$ cat config.mk
export PLATFORM = ihp-sg13g2
export DESIGN_NAME = uart_host_sequencer
export DESIGN_NICKNAME = d
export VERILOG_FILES = /design/src/rtl/host_proto_pkg.sv /design/src/rtl/byte_pacer.sv /design/src/rtl/uart_host_sequencer.sv
export SDC_FILE = /design/constraint.sdc
export NUM_CORES = 1
export LEC_CHECK = 0
export BUFFER_PORTS_ARGS = -buffer_cell sg13g2_buf_2
export CAP_MARGIN = 20
export CORE_MARGIN = 20
export CORE_UTILIZATION = 51
export DETAILED_ROUTE_END_ITERATION = 8
export MAX_ROUTING_LAYER = Metal4
export PLACE_DENSITY = 0.83
export SLEW_MARGIN = 30
export SYNTH_ARGS = -nofsm -noshare
export SYNTH_HDL_FRONTEND = slang
export SYNTH_SLANG_ARGS = --single-unit
$ cat constraint.sdc
create_clock -name clk -period 1.2 [get_ports clk]
set_input_delay 0.3 -clock clk [delete_from_list [all_inputs] [get_ports clk]]
set_output_delay 0.3 -clock clk [all_outputs]
set_load 0.01 [all_outputs]
$ cat src/rtl/host_proto_pkg.sv
// host_proto_pkg: command bytes, reply length and sequencer states shared by both ends of the UART link
package host_proto_pkg;
    localparam logic [7:0] CMD_CFG   = 8'hA5;
    localparam logic [7:0] CMD_START = 8'h5A;
    localparam int         RPL_BYTES = 8;
    typedef enum logic [1:0] {IDLE, SEND, GAP, WAIT_RX} hs_state_t;
endpackage

$ cat src/rtl/byte_pacer.sv
// byte_pacer: loadable down-counter; expire marks the final cycle of a loaded interval
module byte_pacer #(
    parameter int W = 8
) (
    input  logic         clk,
    input  logic         rstn,
    input  logic         load,
    input  logic [W-1:0] value,
    output logic         expire
);
    logic [W-1:0] cnt;
    always_ff @(posedge clk) begin
        if (!rstn) cnt <= '0;
        else if (load) cnt <= value;
        else if (cnt != '0) cnt <= cnt - 1'b1;
    end
    // a loaded value v therefore spans exactly v cycles before the owner moves on
    assign expire = cnt <= W'(1);
endmodule

$ cat src/rtl/uart_host_sequencer.sv
// uart_host_sequencer: sends a config frame to control_unit over UART and
// assembles the 8-byte MSE reply into one 64-bit word
module uart_host_sequencer
    import host_proto_pkg::*;
#(
    parameter int NUM_CHAN = 3,
    parameter int BYTE_GAP = 10416,
    parameter int TIMEOUT  = 50000000
) (
    input  logic                  clk,
    input  logic                  rstn,
    input  logic                  go,
    input  logic [8*NUM_CHAN-1:0] cfg_int,
    input  logic [8*NUM_CHAN-1:0] cfg_frac,
    output logic                  com_txvalid,
    output logic [7:0]            com_txdata,
    input  logic                  com_rxvalid,
    input  logic [7:0]            com_rxdata,
    output logic                  busy,
    output logic [63:0]           mse_data,
    output logic                  done,
    output logic                  timeout
);
    localparam int L  = 2*NUM_CHAN + 2;
    localparam int IW = $clog2(L + 1);
    localparam int GW = BYTE_GAP > 1 ? $clog2(BYTE_GAP) : 1;
    localparam int TW = $clog2(TIMEOUT + 1);

    hs_state_t      state, state_n;
    logic [IW-1:0]  idx;
    logic [3:0]     rx_cnt;
    logic [8*L-1:0] frame_sr, frame_new;
    logic           gap_load, gap_exp, to_load, to_exp, done_n, timeout_n;

    // whole frame is snapshotted on go and shifted out LSB byte first
    always_comb begin
        frame_new = '0;
        frame_new[7:0] = CMD_CFG;
        for (int k = 0; k < NUM_CHAN; k++) begin
            frame_new[16*k+8 +: 8]  = cfg_int[8*k +: 8];
            frame_new[16*k+16 +: 8] = cfg_frac[8*k +: 8];
        end
        frame_new[8*L-8 +: 8] = CMD_START;
    end

    assign com_txvalid = state == SEND;
    assign com_txdata  = com_txvalid ? frame_sr[7:0] : 8'h00;
    assign busy        = state != IDLE;

    byte_pacer #(.W(GW)) u_gap (
        .clk(clk), .rstn(rstn), .load(gap_load), .value(GW'(BYTE_GAP - 1)), .expire(gap_exp)
    );
    byte_pacer #(.W(TW)) u_tmo (
        .clk(clk), .rstn(rstn), .load(to_load), .value(TW'(TIMEOUT - 1)), .expire(to_exp)
    );

    always_comb begin
        state_n   = state;
        gap_load  = 1'b0;
        to_load   = 1'b0;
        done_n    = 1'b0;
        timeout_n = 1'b0;
        case (state)
            IDLE:    if (go && !done && !timeout) state_n = SEND;
            SEND:    begin
                state_n  = GAP;
                gap_load = 1'b1;
            end
            GAP:     if (gap_exp) begin
                state_n = idx == IW'(L) ? WAIT_RX : SEND;
                to_load = idx == IW'(L);
            end
            WAIT_RX: if (com_rxvalid) begin
                to_load = 1'b1;
                done_n  = rx_cnt == 4'(RPL_BYTES - 1);
                state_n = done_n ? IDLE : WAIT_RX;
            end else if (to_exp) begin
                timeout_n = 1'b1;
                state_n   = IDLE;
            end
            default: state_n = IDLE;
        endcase
    end

    always_ff @(posedge clk) begin
        if (!rstn) begin
            state    <= IDLE;
            idx      <= '0;
            rx_cnt   <= '0;
            frame_sr <= '0;
            mse_data <= '0;
            done     <= 1'b0;
            timeout  <= 1'b0;
        end else begin
            state   <= state_n;
            done    <= done_n;
            timeout <= timeout_n;
            if (state == IDLE && state_n == SEND) begin
                frame_sr <= frame_new;
                idx      <= '0;
            end
            if (state == SEND) begin
                frame_sr <= frame_sr >> 8;
                idx      <= idx + 1'b1;
            end
            if (state == GAP && state_n == WAIT_RX) begin
                rx_cnt   <= '0;
                mse_data <= '0;
            end
            if (state == WAIT_RX && com_rxvalid) begin
                mse_data <= {mse_data[55:0], com_rxdata};
                rx_cnt   <= rx_cnt + 1'b1;
            end
        end
    end
endmodule

### Word level (Yosys, flattened, before mapping)

Cells that the tools add are included.

| operators by class | value |
|---|---|
| add/sub/neg operators | 4 |
| $lt $le $gt $ge | 2 |
| reduce and logical (&&, ||, !) cells | 20 |
| multiplexer cells | 25 |
| bitwise operators | 2 |
| eq/ne operators | 7 |

Operators with widths:

| cell | count |
|---|---|
| $mux W64 | 2 |
| $mux W56 | 2 |
| $mux W26 | 2 |
| $mux W14 | 2 |
| $le A26 B1 Y1 const B | 1 |
| $reduce_bool A26 Y1 | 1 |
| $sub A26 B1 Y26 const B | 1 |
| $mux W4 | 4 |
| $le A14 B1 Y1 const B | 1 |
| $reduce_bool A14 Y1 | 1 |
| $sub A14 B1 Y14 const B | 1 |
| $mux W2 | 6 |
| $reduce_bool A2 Y1 | 5 |
| $add A4 B1 Y4 const B | 2 |
| $mux W8 | 1 |
| $pmux W2 S4 | 1 |
| $eq A2 B2 Y1 const B | 3 |
| $reduce_or A2 Y1 | 3 |
| $logic_and A1 B1 Y1 | 5 |
| $eq A2 B1 Y1 const B | 2 |
| $eq A4 B3 Y1 const B | 1 |
| $eq A4 B4 Y1 const B | 1 |
| $mux W1 | 4 |
| $reduce_and A3 Y1 | 1 |
| 5 further kinds | 7 |

| storage, ports and cells | value |
|---|---|
| register bits after elaboration | 173 |
| logic and storage cells | 72 |
| output and inout bits | 76 |
| input bits | 60 |

### Longest topological paths before layout

Gate-level depths: netlist (run 1).

| depth | value |
|---|---|
| depth in word-level cells | 9 |
| mapped depth | 9 |
| depth with buffers taken out | 5 |

### Modules after synthesis

From an unflattened synthesis (run 1), not the netlist that was laid out.

| second synthesis, totals | value |
|---|---|
| cells, all modules | 921 |
| area total of the unflattened synthesis | 15738.0 µm² |

Modules (own cells, without submodules):

| module | sequential area each (µm²) | cells each | times used | area an instance (µm²) |
|---|---|---|---|---|
| uart_host_sequencer | 6515.5 | 633 | 1 | 11300.4 |
| byte_pacer (u_tmo) | 1273.7 | 198 | 1 | 2991.8 |
| byte_pacer (u_gap) | 685.8 | 90 | 1 | 1445.8 |

### Least setup slack after synthesis (run 1)

No wires, ideal clock.

| timing | value |
|---|---|
| path kind | flip-flop to flip-flop |
| start | register u_gap.cnt[7] |
| end | register mse_data[52] |
| library setup time | 0.119 ns |
| required time | 1.081 ns |
| buffers on the path | 3 |
| clock period less this slack | 1.224 ns |
| arrival time | 1.105 ns |
| cell stages (with the launch flop) | 9 |
| slack | -0.024 ns |
| cells stage by stage | dfrbpq_1 > or4_1 > nor4_2 > a221oi_1 > buf_4 > buf_16 > buf_16 > a22oi_1 > inv_1 |

| on the way | value |
|---|---|
| cells in the longest elaborated chain, start to end | 6 |

Ends and longest elaborated chain:

| what | line | source |
|---|---|---|
| from (decl) | byte_pacer.sv:11 | `logic [W-1:0] cnt;` |
| from (signal assigned) | byte_pacer.sv:14 | `else if (load) cnt <= value;` |
| from (signal assigned) | byte_pacer.sv:15 | `else if (cnt != '0) cnt <= cnt - 1'b1;` |
| $le A14 B1 Y1 | byte_pacer.sv:18 | `assign expire = cnt <= W'(1);` |
| $mux W2 | uart_host_sequencer.sv:69 | `GAP: if (gap_exp) begin` |
| $pmux W2 S4 | uart_host_sequencer.sv:63 | `case (state)` |
| $eq A2 B2 Y1 | uart_host_sequencer.sv:106 | `if (state == GAP && state_n == WAIT_RX) begin` |
| $logic_and A1 B1 Y1 | uart_host_sequencer.sv:106 |  |
| $reduce_bool A2 Y1 (no line) | - |  |
| to (signal assigned) | uart_host_sequencer.sv:111 | `mse_data <= {mse_data[55:0], com_rxdata};` |
| to (decl) | uart_host_sequencer.sv:20 | `output logic [63:0] mse_data,` |

Every way passes these cells.
A chain may end at the register's enable or synchronous reset.

### Worst setup path after layout (run 1)

| timing | value |
|---|---|
| start | register u_gap.cnt[3] |
| end | register mse_data[47] |

Same word-level chain as after synthesis.

==> impl_results.md, run 1 <==
- Setup repair after global routing missed its margin: true
- Tap cells: 0
- Slew @ Worst Pin: 0.286 ns
- DRT antenna net count: 0
- Yosys reg bits: 173
- CTS Sinks: 173
- Highest Signal Layer: Metal4
- Later-pin clock latency in the skew report: 0.37 ns
- Leak: 630 nW
- Ports: 136
- Fraction of layout cells with a size suffix above 1: 24.9%
- DR pass1 iterations: 5
- Sequential fraction of the synthesis area: 59.3%
- Worst vdd ir: 0.0160 V
- FF/Latch Area: 8490 um2
- Max-Cap Viols: 0
- GP Congestion: 0.705
- # port buffers: 135
- Vias in the first global route: 7196
- Routed WL per cell: 25.4 um
- Worst-path clk slew: 0.03 ns
- Final Hold Viols: 0
- Final setup fails: 106
- Diode count: 0
- Post-Route WL: 32.1 mm
- First-pass GRT wire length: 48.2 mm
- Nets: 1313
- # fillers: 1097
- Status: complete, but fails checks
- Rows: 43
- DRC Markers: 0
- PnR worst setup slack: -0.0809 ns
- Die area: 43000 um2
- Synthesized area per cell: 18.2 um2
- Grt ovf: 0
- Tot GR Track Use: 13.5%
- Metal2 wire length: 17.9 mm
- Initial antenna violation count: 0
- DR iter-0 viols: 539
- Metal3 WL post-DR: 12.2 mm
- Crit end category: flip-flop
- Starting density of the core: 52.6%
- Fin crit share: 107%
- Hold slack: 0.108 ns
- Setup total negative slack: -4.26 ns
- Die extent in x: 207 um
- FMAX: 781 MHz
- WS Path Type: flip-flop to flip-flop
- Clock root buffer: buf_8
- Final Critical Period: 1.28 ns
- Final HPWL DP: 21.6 mm
- CTS tree: done
- Number of vias in the routed layout: 7290
- CTS Buf Count: 49
- Max Slew Vio Count: 0
- Worst EP arrival: 1.53 ns
- Area Overhead vs Synth: 38.0%
- Die Span Y: 207 um
- Max-Slew Margin vs Limit: 88.6%
- Netlist Area Pre-Place: 14300 um2
- Area of the multi-input gates: 4960 um2
- # H-tree levels: 5
- Worst clock skew: 0.00931 ns
- CTS Buffer Depth: 3
- Yosys cell types: 33
- Post-Syn Instances: 783
- WP data required: 1.45 ns
- Largest net degree at the start of global routing: 17
- Core footprint: 27200 um2
- Worst Hold Class: input pin to flip-flop
- Critical-path maximum fanout: 5
- Startpoint types: flip-flop
- Yosys warning count: 1
- Pwr/cell area: 1000 nW/um2
- Via/cell ratio: 5.77
- Metal4 wire len: 2.07 mm
- Power, Total: 19.8 mW
- Failing checks: max-fanout violations, negative setup slack
- Max-fanout violation count: 1
- Cts hold-fix bufs: 0
metrics by stage:
step | cells | instance area, um2 | setup slack, ns | util [%]
4_1_cts | 1243 | 19300 | -0.110 | 71.0
5_1_grt | 1264 | 19700 | -0.147 | 72.6
6_report | 1264 | 19700 | -0.0809 | 72.6
2_1_floorplan | 955 | 15500 | -0.0166 | -
3_5_place_dp | 1159 | 17300 | -0.108 | 63.6
3_3_place_gp | 1159 | 17300 | -0.0246 | 63.6
worst paths after layout:
kind,from,endpoint,slack (ns),cells after the start
hold reg to reg,frame_sr[40],frame_sr[40],0.30,2
setup reg to reg,u_gap.cnt[3],mse_data[47],-0.08,7
setup / recovery,u_gap.cnt[3],mse_data[47],-0.08,7
hold / removal,cfg_frac[16],frame_sr[48],0.11,3
cells in the final DEF, fill, tap and decap left out, drive strengths merged:
master,netlist,layout
and3,2,2
inv,75,88
and2,17,17
nor2b,4,4
nand4,3,3
dfrbpq,173,173
xor2,9,9
nor4,14,14
or4,8,8
a21oi,96,96
or3,6,6
mux2,4,4
a22oi,104,104
and4,5,5
o21ai,33,33
nor2,33,33
nand2,58,58
tiehi,1,173
or2,10,10
buf,59,355
xnor2,11,11
nor3,21,21
nand2b,12,12
a221oi,2,2
nand3,20,20
nand3b,3,3
routing by layer:
layer	track usage (%)	vias to the layer above
Metal1	-	3662
Metal4	0.501	0
Metal3	13.2	318
Metal5	-	-
Metal2	26.7	3310
where the power goes:
| part | total (mW) | internal (mW) | switching (mW) |
|---|---|---|---|
| clock | 5.89 | 3.99 | 1.91 |
| sequential | 9.14 | 8.83 | 0.313 |
| combinational | 4.76 | 2.13 | 2.63 |
| total | 19.8 | 14.9 | 4.85 |
cell usage after synthesis:
| cell | instances | area share [%] |
|---|---|---|
| nand4_1 | 3 | 0.23 |
| nor2b_1 | 4 | 0.25 |
| mux2_1 | 4 | 0.51 |
| nor3_2 | 3 | 0.34 |
| xnor2_1 | 11 | 1.1 |
| buf_1 | 39 | 2.0 |
| or3_1 | 6 | 0.53 |
| inv_1 | 75 | 2.9 |
| nor4_2 | 5 | 0.76 |
| buf_2 | 9 | 0.57 |
| nand2_1 | 57 | 2.9 |
| buf_4 | 5 | 0.51 |
| xor2_1 | 9 | 0.91 |
| buf_8 | 1 | 0.17 |
| o21ai_1 | 33 | 2.1 |
| nand2_2 | 1 | 0.076 |
| nand3_1 | 20 | 1.3 |
| and3_1 | 2 | 0.18 |
| nor4_1 | 9 | 0.69 |
| a22oi_1 | 104 | 7.9 |
| buf_16 | 5 | 1.6 |
| nor3_1 | 18 | 1.1 |
| or2_1 | 10 | 0.64 |
| nand3b_1 | 3 | 0.27 |
| dfrbpq_1 | 173 | 59 |
| tiehi | 1 | 0.051 |
| or4_1 | 8 | 0.81 |
| and2_1 | 17 | 1.1 |
| a221oi_1 | 2 | 0.20 |
| nor2_1 | 33 | 1.7 |
| nand2b_1 | 12 | 0.76 |
| and4_1 | 5 | 0.51 |
| a21oi_1 | 96 | 6.1 |
sequential cells by signal (all words and copies together) (netlist names):
signal and cells:
frame_sr 57, rx_cnt 4, state 2, u_tmo.cnt 26, done 1, idx 4, timeout 1, u_gap.cnt 14
mse_data 64
worst max-delay path: stages (launching register included):
cell      delay (ns)
dfrbpq_1        0.17
or4_1           0.24
nor4_2          0.18
a221oi_1        0.18
buf_4           0.15
buf_1           0.08
a22oi_1         0.10
inv_1           0.07
final cells by class:
type                    instances  share of cell area [%]
flip-flops and latches        173                    43.1
multi-input cells             475                    25.1
repair buffers                306                    15.3
clock buffers                  49                    7.63
tie cells                     173                    6.37
inverters                      75                    2.10
clock inverters                13                   0.359
repair_timing:
item	4_1_cts	5_1_grt
pin swaps	55	48
endpoints found under the setup margin	85	168
setup buffers	22	25
resized for setup	41	58
cloned	0	0
cells by family after synthesis:
logic type / synth area share [%]
muxes: 0.508
xor gates and xnor gates: 2.03
buffers and inverters: 7.67
AOI/OAI and AO/OA: 16.3
and+or+nand+nor: 14.1
DFF: 59.3
other: 0.0508
Note: power is estimated with default switching activity, not from simulation.
==> run 2, diff against run 1 <==
CORE_UTILIZATION = 56   (was 51)
PLACE_DENSITY = 0.86   (was 0.83)
clock period = 1.43 ns   (was 1.2 ns; I/O delays follow)
==> run 2 against run 1 <==
Effect of this change:
- flip-flop and latch count did not move
- clock power fell by 16%
- die area fell by 7.2%
- via count rose by 0.40%
- largest cell class unchanged
- the flow finishes with violations (max-fanout violations)
- sequential share of layout area rose by 1.9 points
- register-to-register slack improved by 0.09 ns
- critical endpoint is now mse_data[17]
- clock skew rose by 0.0051 ns
- setup slack improved by 0.087 ns
- design area fell by 4.3%
==> impl_results.md, run 2 (synthesis results as in run 1) <==
- Worst clock skew: 0.0145 ns
- Clock root buffer: buf_8
- # fillers: 960
- WS Path Type: flip-flop to flip-flop
- Critical-path maximum fanout: 6
- Slowest cell delay on critical path: 0.26 ns
- Max Slew Vio Count: 0
- Startpoint types: flip-flop
- Leak: 515 nW
- DRC Markers: 0
- R2r setup slk: 0.006 ns
- Diode count: 0
- # H-tree levels: 5
- Status: complete, but fails checks
- Worst EP arrival: 1.67 ns
- Grt ovf: 0
- Later-pin clock latency in the skew report: 0.37 ns
- Via/cell ratio: 6.04
- DR iter-0 viols: 626
- Max-fanout violation count: 1
- Die extent in x: 200 um
- WHS Endpoint: frame_sr[48]
- Final Hold Viols: 0
- Core footprint: 24700 um2
- CTS Sinks: 173
- Final setup fails: 0
- CTS tree: done
- Fin crit share: 99.6%
- Metal2 wire length: 18.6 mm
- Rows: 41
- Post-DP Area: 16900 um2
- Max reg flops: 64
- Cell Chain, Critical Path: or4_1, nor4_2, a221oi_1, buf_4, buf_8, buf_1, a22oi_1, inv_1
- Worst flop-to-flop path endpoint: mse_data[17]
- Critical-path top delay cell: or4_1
- Tot GR Track Use: 14.5%
- Initial antenna violation count: 0
- DR pass1 iterations: 5
- Commonest non-fill, non-tap cell in the layout: tiehi
- Starting density of the core: 57.9%
- GP Congestion: 0.731
- Nets: 1261
- Worst vdd ir: 0.0156 V
- Worst-path clk slew: 0.03 ns
- Die Span Y: 200 um
- DRT antenna net count: 0
- Final HPWL DP: 21.7 mm
- Final Critical Period: 1.42 ns
- Hold slack: 0.160 ns
- Area Overhead vs Synth: 32.1%
- Number of vias in the routed layout: 7319
- Cell family with most CP delay: simple AND/OR/NAND/NOR gates
- Metal4 wire len: 2.03 mm
- Slew @ Worst Pin: 0.311 ns
- CTS Buf Count: 49
- # port buffers: 135
- Power, Total: 15.9 mW
- Worst Reg-to-Reg Cells: 8
- Worst Hold Class: input pin to flip-flop
- Vias in the first global route: 7136
- Failing checks: max-fanout violations
- Post-Route WL: 33.8 mm
- Top reg by flops: mse_data
- Max-Slew Margin vs Limit: 87.6%
- CTS Buffer Depth: 3
- Routed WL per cell: 27.9 um
- Ports: 136
- Metal3 WL post-DR: 13.1 mm
- Min-Delay Path Depth: 3
- WP data required: 1.68 ns
- Commonest non-fill, non-tap cells in the layout: 173 x tiehi, 168 x dfrbpq_1, 156 x buf_2, 104 x a22oi_1, 96 x a21oi_1
- Setup repair after global routing missed its margin: true
- FMAX: 702 MHz
- Pwr/cell area: 840 nW/um2
- Core Util, Final: 76.4%
- Crit end category: flip-flop
- Tap cells: 0
- Largest net degree at the start of global routing: 17
- HP Start: cfg_frac[16]
- Biggest regs: mse_data: 64 flops, frame_sr: 57 flops, u_tmo.cnt: 26 flops
- Max-Cap Viols: 0
- Design Area, Final: 18900 um2
- Cts hold-fix bufs: 0
- Reg-to-Reg Start: u_gap.cnt[3]
- Fraction of layout cells with a size suffix above 1: 19.7%
- Worst path buffer plus inverter count: 4
- First-pass GRT wire length: 48.6 mm
- Die area: 39900 um2
-- run 2: cell count changes in the layout (fill, tap and decap cells not counted), sizes merged --
cell,previous run,this run
buf,355,303
-- run 2: area by class of cell --
type	count	area, um2	share of cell area, %
flip-flops and latches	173	8480	44.9
inverters	75	414	2.19
multi-input cells	475	4720	25.0
clock buffers	49	1500	7.97
repair buffers	254	2440	12.9
clock inverters	13	70.8	0.375
tie cells	173	1260	6.65
-- run 2: where the power goes --
| part | switching, mW | internal [mW] |
|---|---|---|
| sequential | 0.318 | 7.40 |
| clock | 1.62 | 3.35 |
| combinational | 1.83 | 1.34 |
| total | 3.77 | 12.1 |
-- run 2: worst reg2reg max path, stage by stage (launching register included) --
cell	delay, ns
dfrbpq_1	0.18
or4_1	0.26
nor4_2	0.22
a221oi_1	0.12
buf_4	0.12
buf_8	0.09
buf_1	0.10
a22oi_1	0.14
inv_1	0.07
-- run 2: worst max path at each step --
| stage | startpoint | end | slack (ns) | cells past startpoint |
|---|---|---|---|---|
| 3_5_place_dp | u_gap.cnt[7] | mse_data[2] | -0.07 | 7 |
| 4_1_cts | state[1] | com_txdata[0] | -0.03 | 5 |
| 5_1_grt | u_gap.cnt[6] | mse_data[17] | -0.05 | 8 |
| 6_report | u_gap.cnt[3] | mse_data[17] | 0.006 | 8 |
| 2_1_floorplan | u_gap.cnt[7] | mse_data[52] | 0.21 | 8 |
| 3_3_place_gp | com_rxvalid | mse_data[14] | -0.02 | 6 |
-- run 2: what timing repair did --
action | in CTS | in global routing
gates resized for setup | 3 | 30
setup buffers | 3 | 19
pin swaps | 5 | 14
gates cloned | 0 | 0
endpoints found under the setup margin | 65 | 78
-- run 2: metal layers --
metal   vias to the layer above  share of wire [%]  track usage (%)
Metal1                     3563                  -                -
Metal2                     3433                 55             28.0
Metal3                      323                 39             14.9
Metal4                        0                6.0            0.528
Metal5                        -                  0                -
-- run 2: stage by stage --
stage	instances	setup TNS (ns)	setup slack [ns]
finish	1212	0	0.00578
global route	1212	-0.403	-0.0451
CTS	1193	-0.112	-0.0257
detailed placement	1128	-1.20	-0.0653
global placement	1128	-0.262	-0.0243
floorplan	955	0	0.206
==> run 3, diff against run 2 <==
CORE_UTILIZATION = 51   (was 56)
PLACE_DENSITY = 0.83   (was 0.86)
clock period = 1.21 ns   (was 1.43 ns; I/O delays follow)
==> run 3 against run 2 <==
Effect of this change:
- the run ends with max-fanout violations, negative setup slack unresolved
- setup slack worse by 0.12 ns
- core utilization down 3.4 points
- hold slack worse by 0.055 ns
==> impl_results.md, run 3 (synthesis results as in run 1) <==
- Max reg flops: 64
- Setup total negative slack: -4.17 ns
- Final Hold Viols: 0
- Vias in the first global route: 7373
- # port buffers: 135
- Via/cell ratio: 6.09
- DRC Markers: 0
- WP data required: 1.46 ns
- Fraction of layout cells with a size suffix above 1: 25.2%
- CTS Buf Count: 49
- Worst flop-to-flop path endpoint: mse_data[0]
- Startpoint types: flip-flop
- Grt ovf: 0
- Post-DP Area: 17300 um2
- Starting density of the core: 52.6%
- DR pass1 iterations: 5
- GP Congestion: 0.699
- Diode count: 0
- Non-filler cells, final: 1247
- FMAX: 757 MHz
- Initial antenna violation count: 0
- Routed WL per cell: 28.8 um
- Core footprint: 27200 um2
- Number of vias in the routed layout: 7592
- CTS Buffer Depth: 3
- Setup WS pre-CTS: -0.114 ns
- Final HPWL DP: 21.9 mm
- Max Slew Vio Count: 0
- CTS tree: done
- Commonest non-fill, non-tap cell in the layout: tiehi
- Final setup fails: 99
- Leak: 631 nW
- Tot GR Track Use: 14.2%
- Tap cells: 0
- Failing checks: max-fanout violations, negative setup slack
- # H-tree levels: 5
- Reg-to-Reg Start: u_gap.cnt[5]
- Die extent in x: 207 um
- CP Launch Point: u_gap.cnt[5]
- Hold slack: 0.106 ns
- Max-Cap Viols: 0
- Clock root buffer: buf_8
- Max-fanout violation count: 1
- PnR worst setup slack: -0.112 ns
- Largest net degree at the start of global routing: 17
- Status: complete, but fails checks
- First-pass GRT wire length: 50.6 mm
- Max-Slew Margin vs Limit: 89.3%
- Design Area, Final: 19800 um2
- Fin crit share: 109%
- Dpl cells: 1157
- Rows: 43
- Worst Hold Class: input pin to flip-flop
- DRT antenna net count: 0
- Die area: 43000 um2
- Biggest regs: mse_data: 64 flops, frame_sr: 57 flops, u_tmo.cnt: 26 flops
- Worst-path clk slew: 0.03 ns
- DR iter-0 viols: 592
- Core Util, Final: 73.0%
- Cts hold-fix bufs: 0
- Worst clock skew: 0.00958 ns
- Ports: 136
- Critical-path maximum fanout: 5
- Nets: 1296
- Later-pin clock latency in the skew report: 0.38 ns
- Worst Reg-to-Reg Cells: 8
- Setup repair after global routing missed its margin: true
- Pwr/cell area: 998 nW/um2
- CTS Sinks: 173
- Power, Total: 19.8 mW
- Slew @ Worst Pin: 0.268 ns
- Area Overhead vs Synth: 38.8%
- WS Path Type: flip-flop to flip-flop
- Post-Route WL: 36.0 mm
- # fillers: 1061
- Crit path to: mse_data[0]
- Die Span Y: 207 um
- Final Critical Period: 1.32 ns
- Commonest non-fill, non-tap cells in the layout: 173 x tiehi, 165 x dfrbpq_1, 159 x buf_2, 104 x a22oi_1, 92 x buf_1
- Top reg by flops: mse_data
- Worst vdd ir: 0.0291 V
- Worst EP arrival: 1.57 ns
- Crit end category: flip-flop
- R2r setup slk: -0.11 ns
run 3: repair_timing:
action,in CTS,in global routing
setup buffers,14,15
setup endpoints to repair,88,163
pin swaps,49,32
resized for setup,47,68
run 3: layer usage:
layer | wire length [um] | track usage (%) | vias up
Metal5 | 0 | - | -
Metal4 | 3940 | 1.73 | 0
Metal3 | 12900 | 13.7 | 470
Metal2 | 19100 | 27.4 | 3492
Metal1 | - | - | 3630
run 3: area by class of cell:
cell class	instances	area, um2	area share [%]
tie	173	1260	6.33
sequential	173	8490	42.8
inverter	75	412	2.08
multi-input combinational	475	5000	25.2
timing repair buffer	289	3100	15.7
clock inverter	13	70.8	0.357
clock buffer	49	1500	7.58
run 3: critical path: stages, from the launching register on:
cell	delay (ns)
dfrbpq_2	0.18
or4_1	0.22
nor4_2	0.18
a221oi_1	0.11
buf_4	0.12
buf_8	0.10
buf_8	0.08
a22oi_1	0.09
inv_1	0.10
run 3: worst min-delay path by stage:
stage          cells past startpoint           from           end  slack, ns
2_1_floorplan                      1      rx_cnt[3]          done       0.26
3_3_place_gp                       2   frame_sr[57]  frame_sr[57]       0.28
3_5_place_dp                       2   frame_sr[12]   frame_sr[4]       0.29
4_1_cts                            3   cfg_frac[23]  frame_sr[55]       0.08
5_1_grt                            3  com_rxdata[7]   mse_data[7]       0.08
6_report                           3   cfg_frac[23]  frame_sr[55]       0.11
run 3: power by group:
part           internal (mW)  total (mW)  switching [mW]
Clock                   3.96        5.93            1.98
Combinational           2.10        4.78            2.69
Sequential              8.75        9.07           0.326
Total                   14.8        19.8            4.99
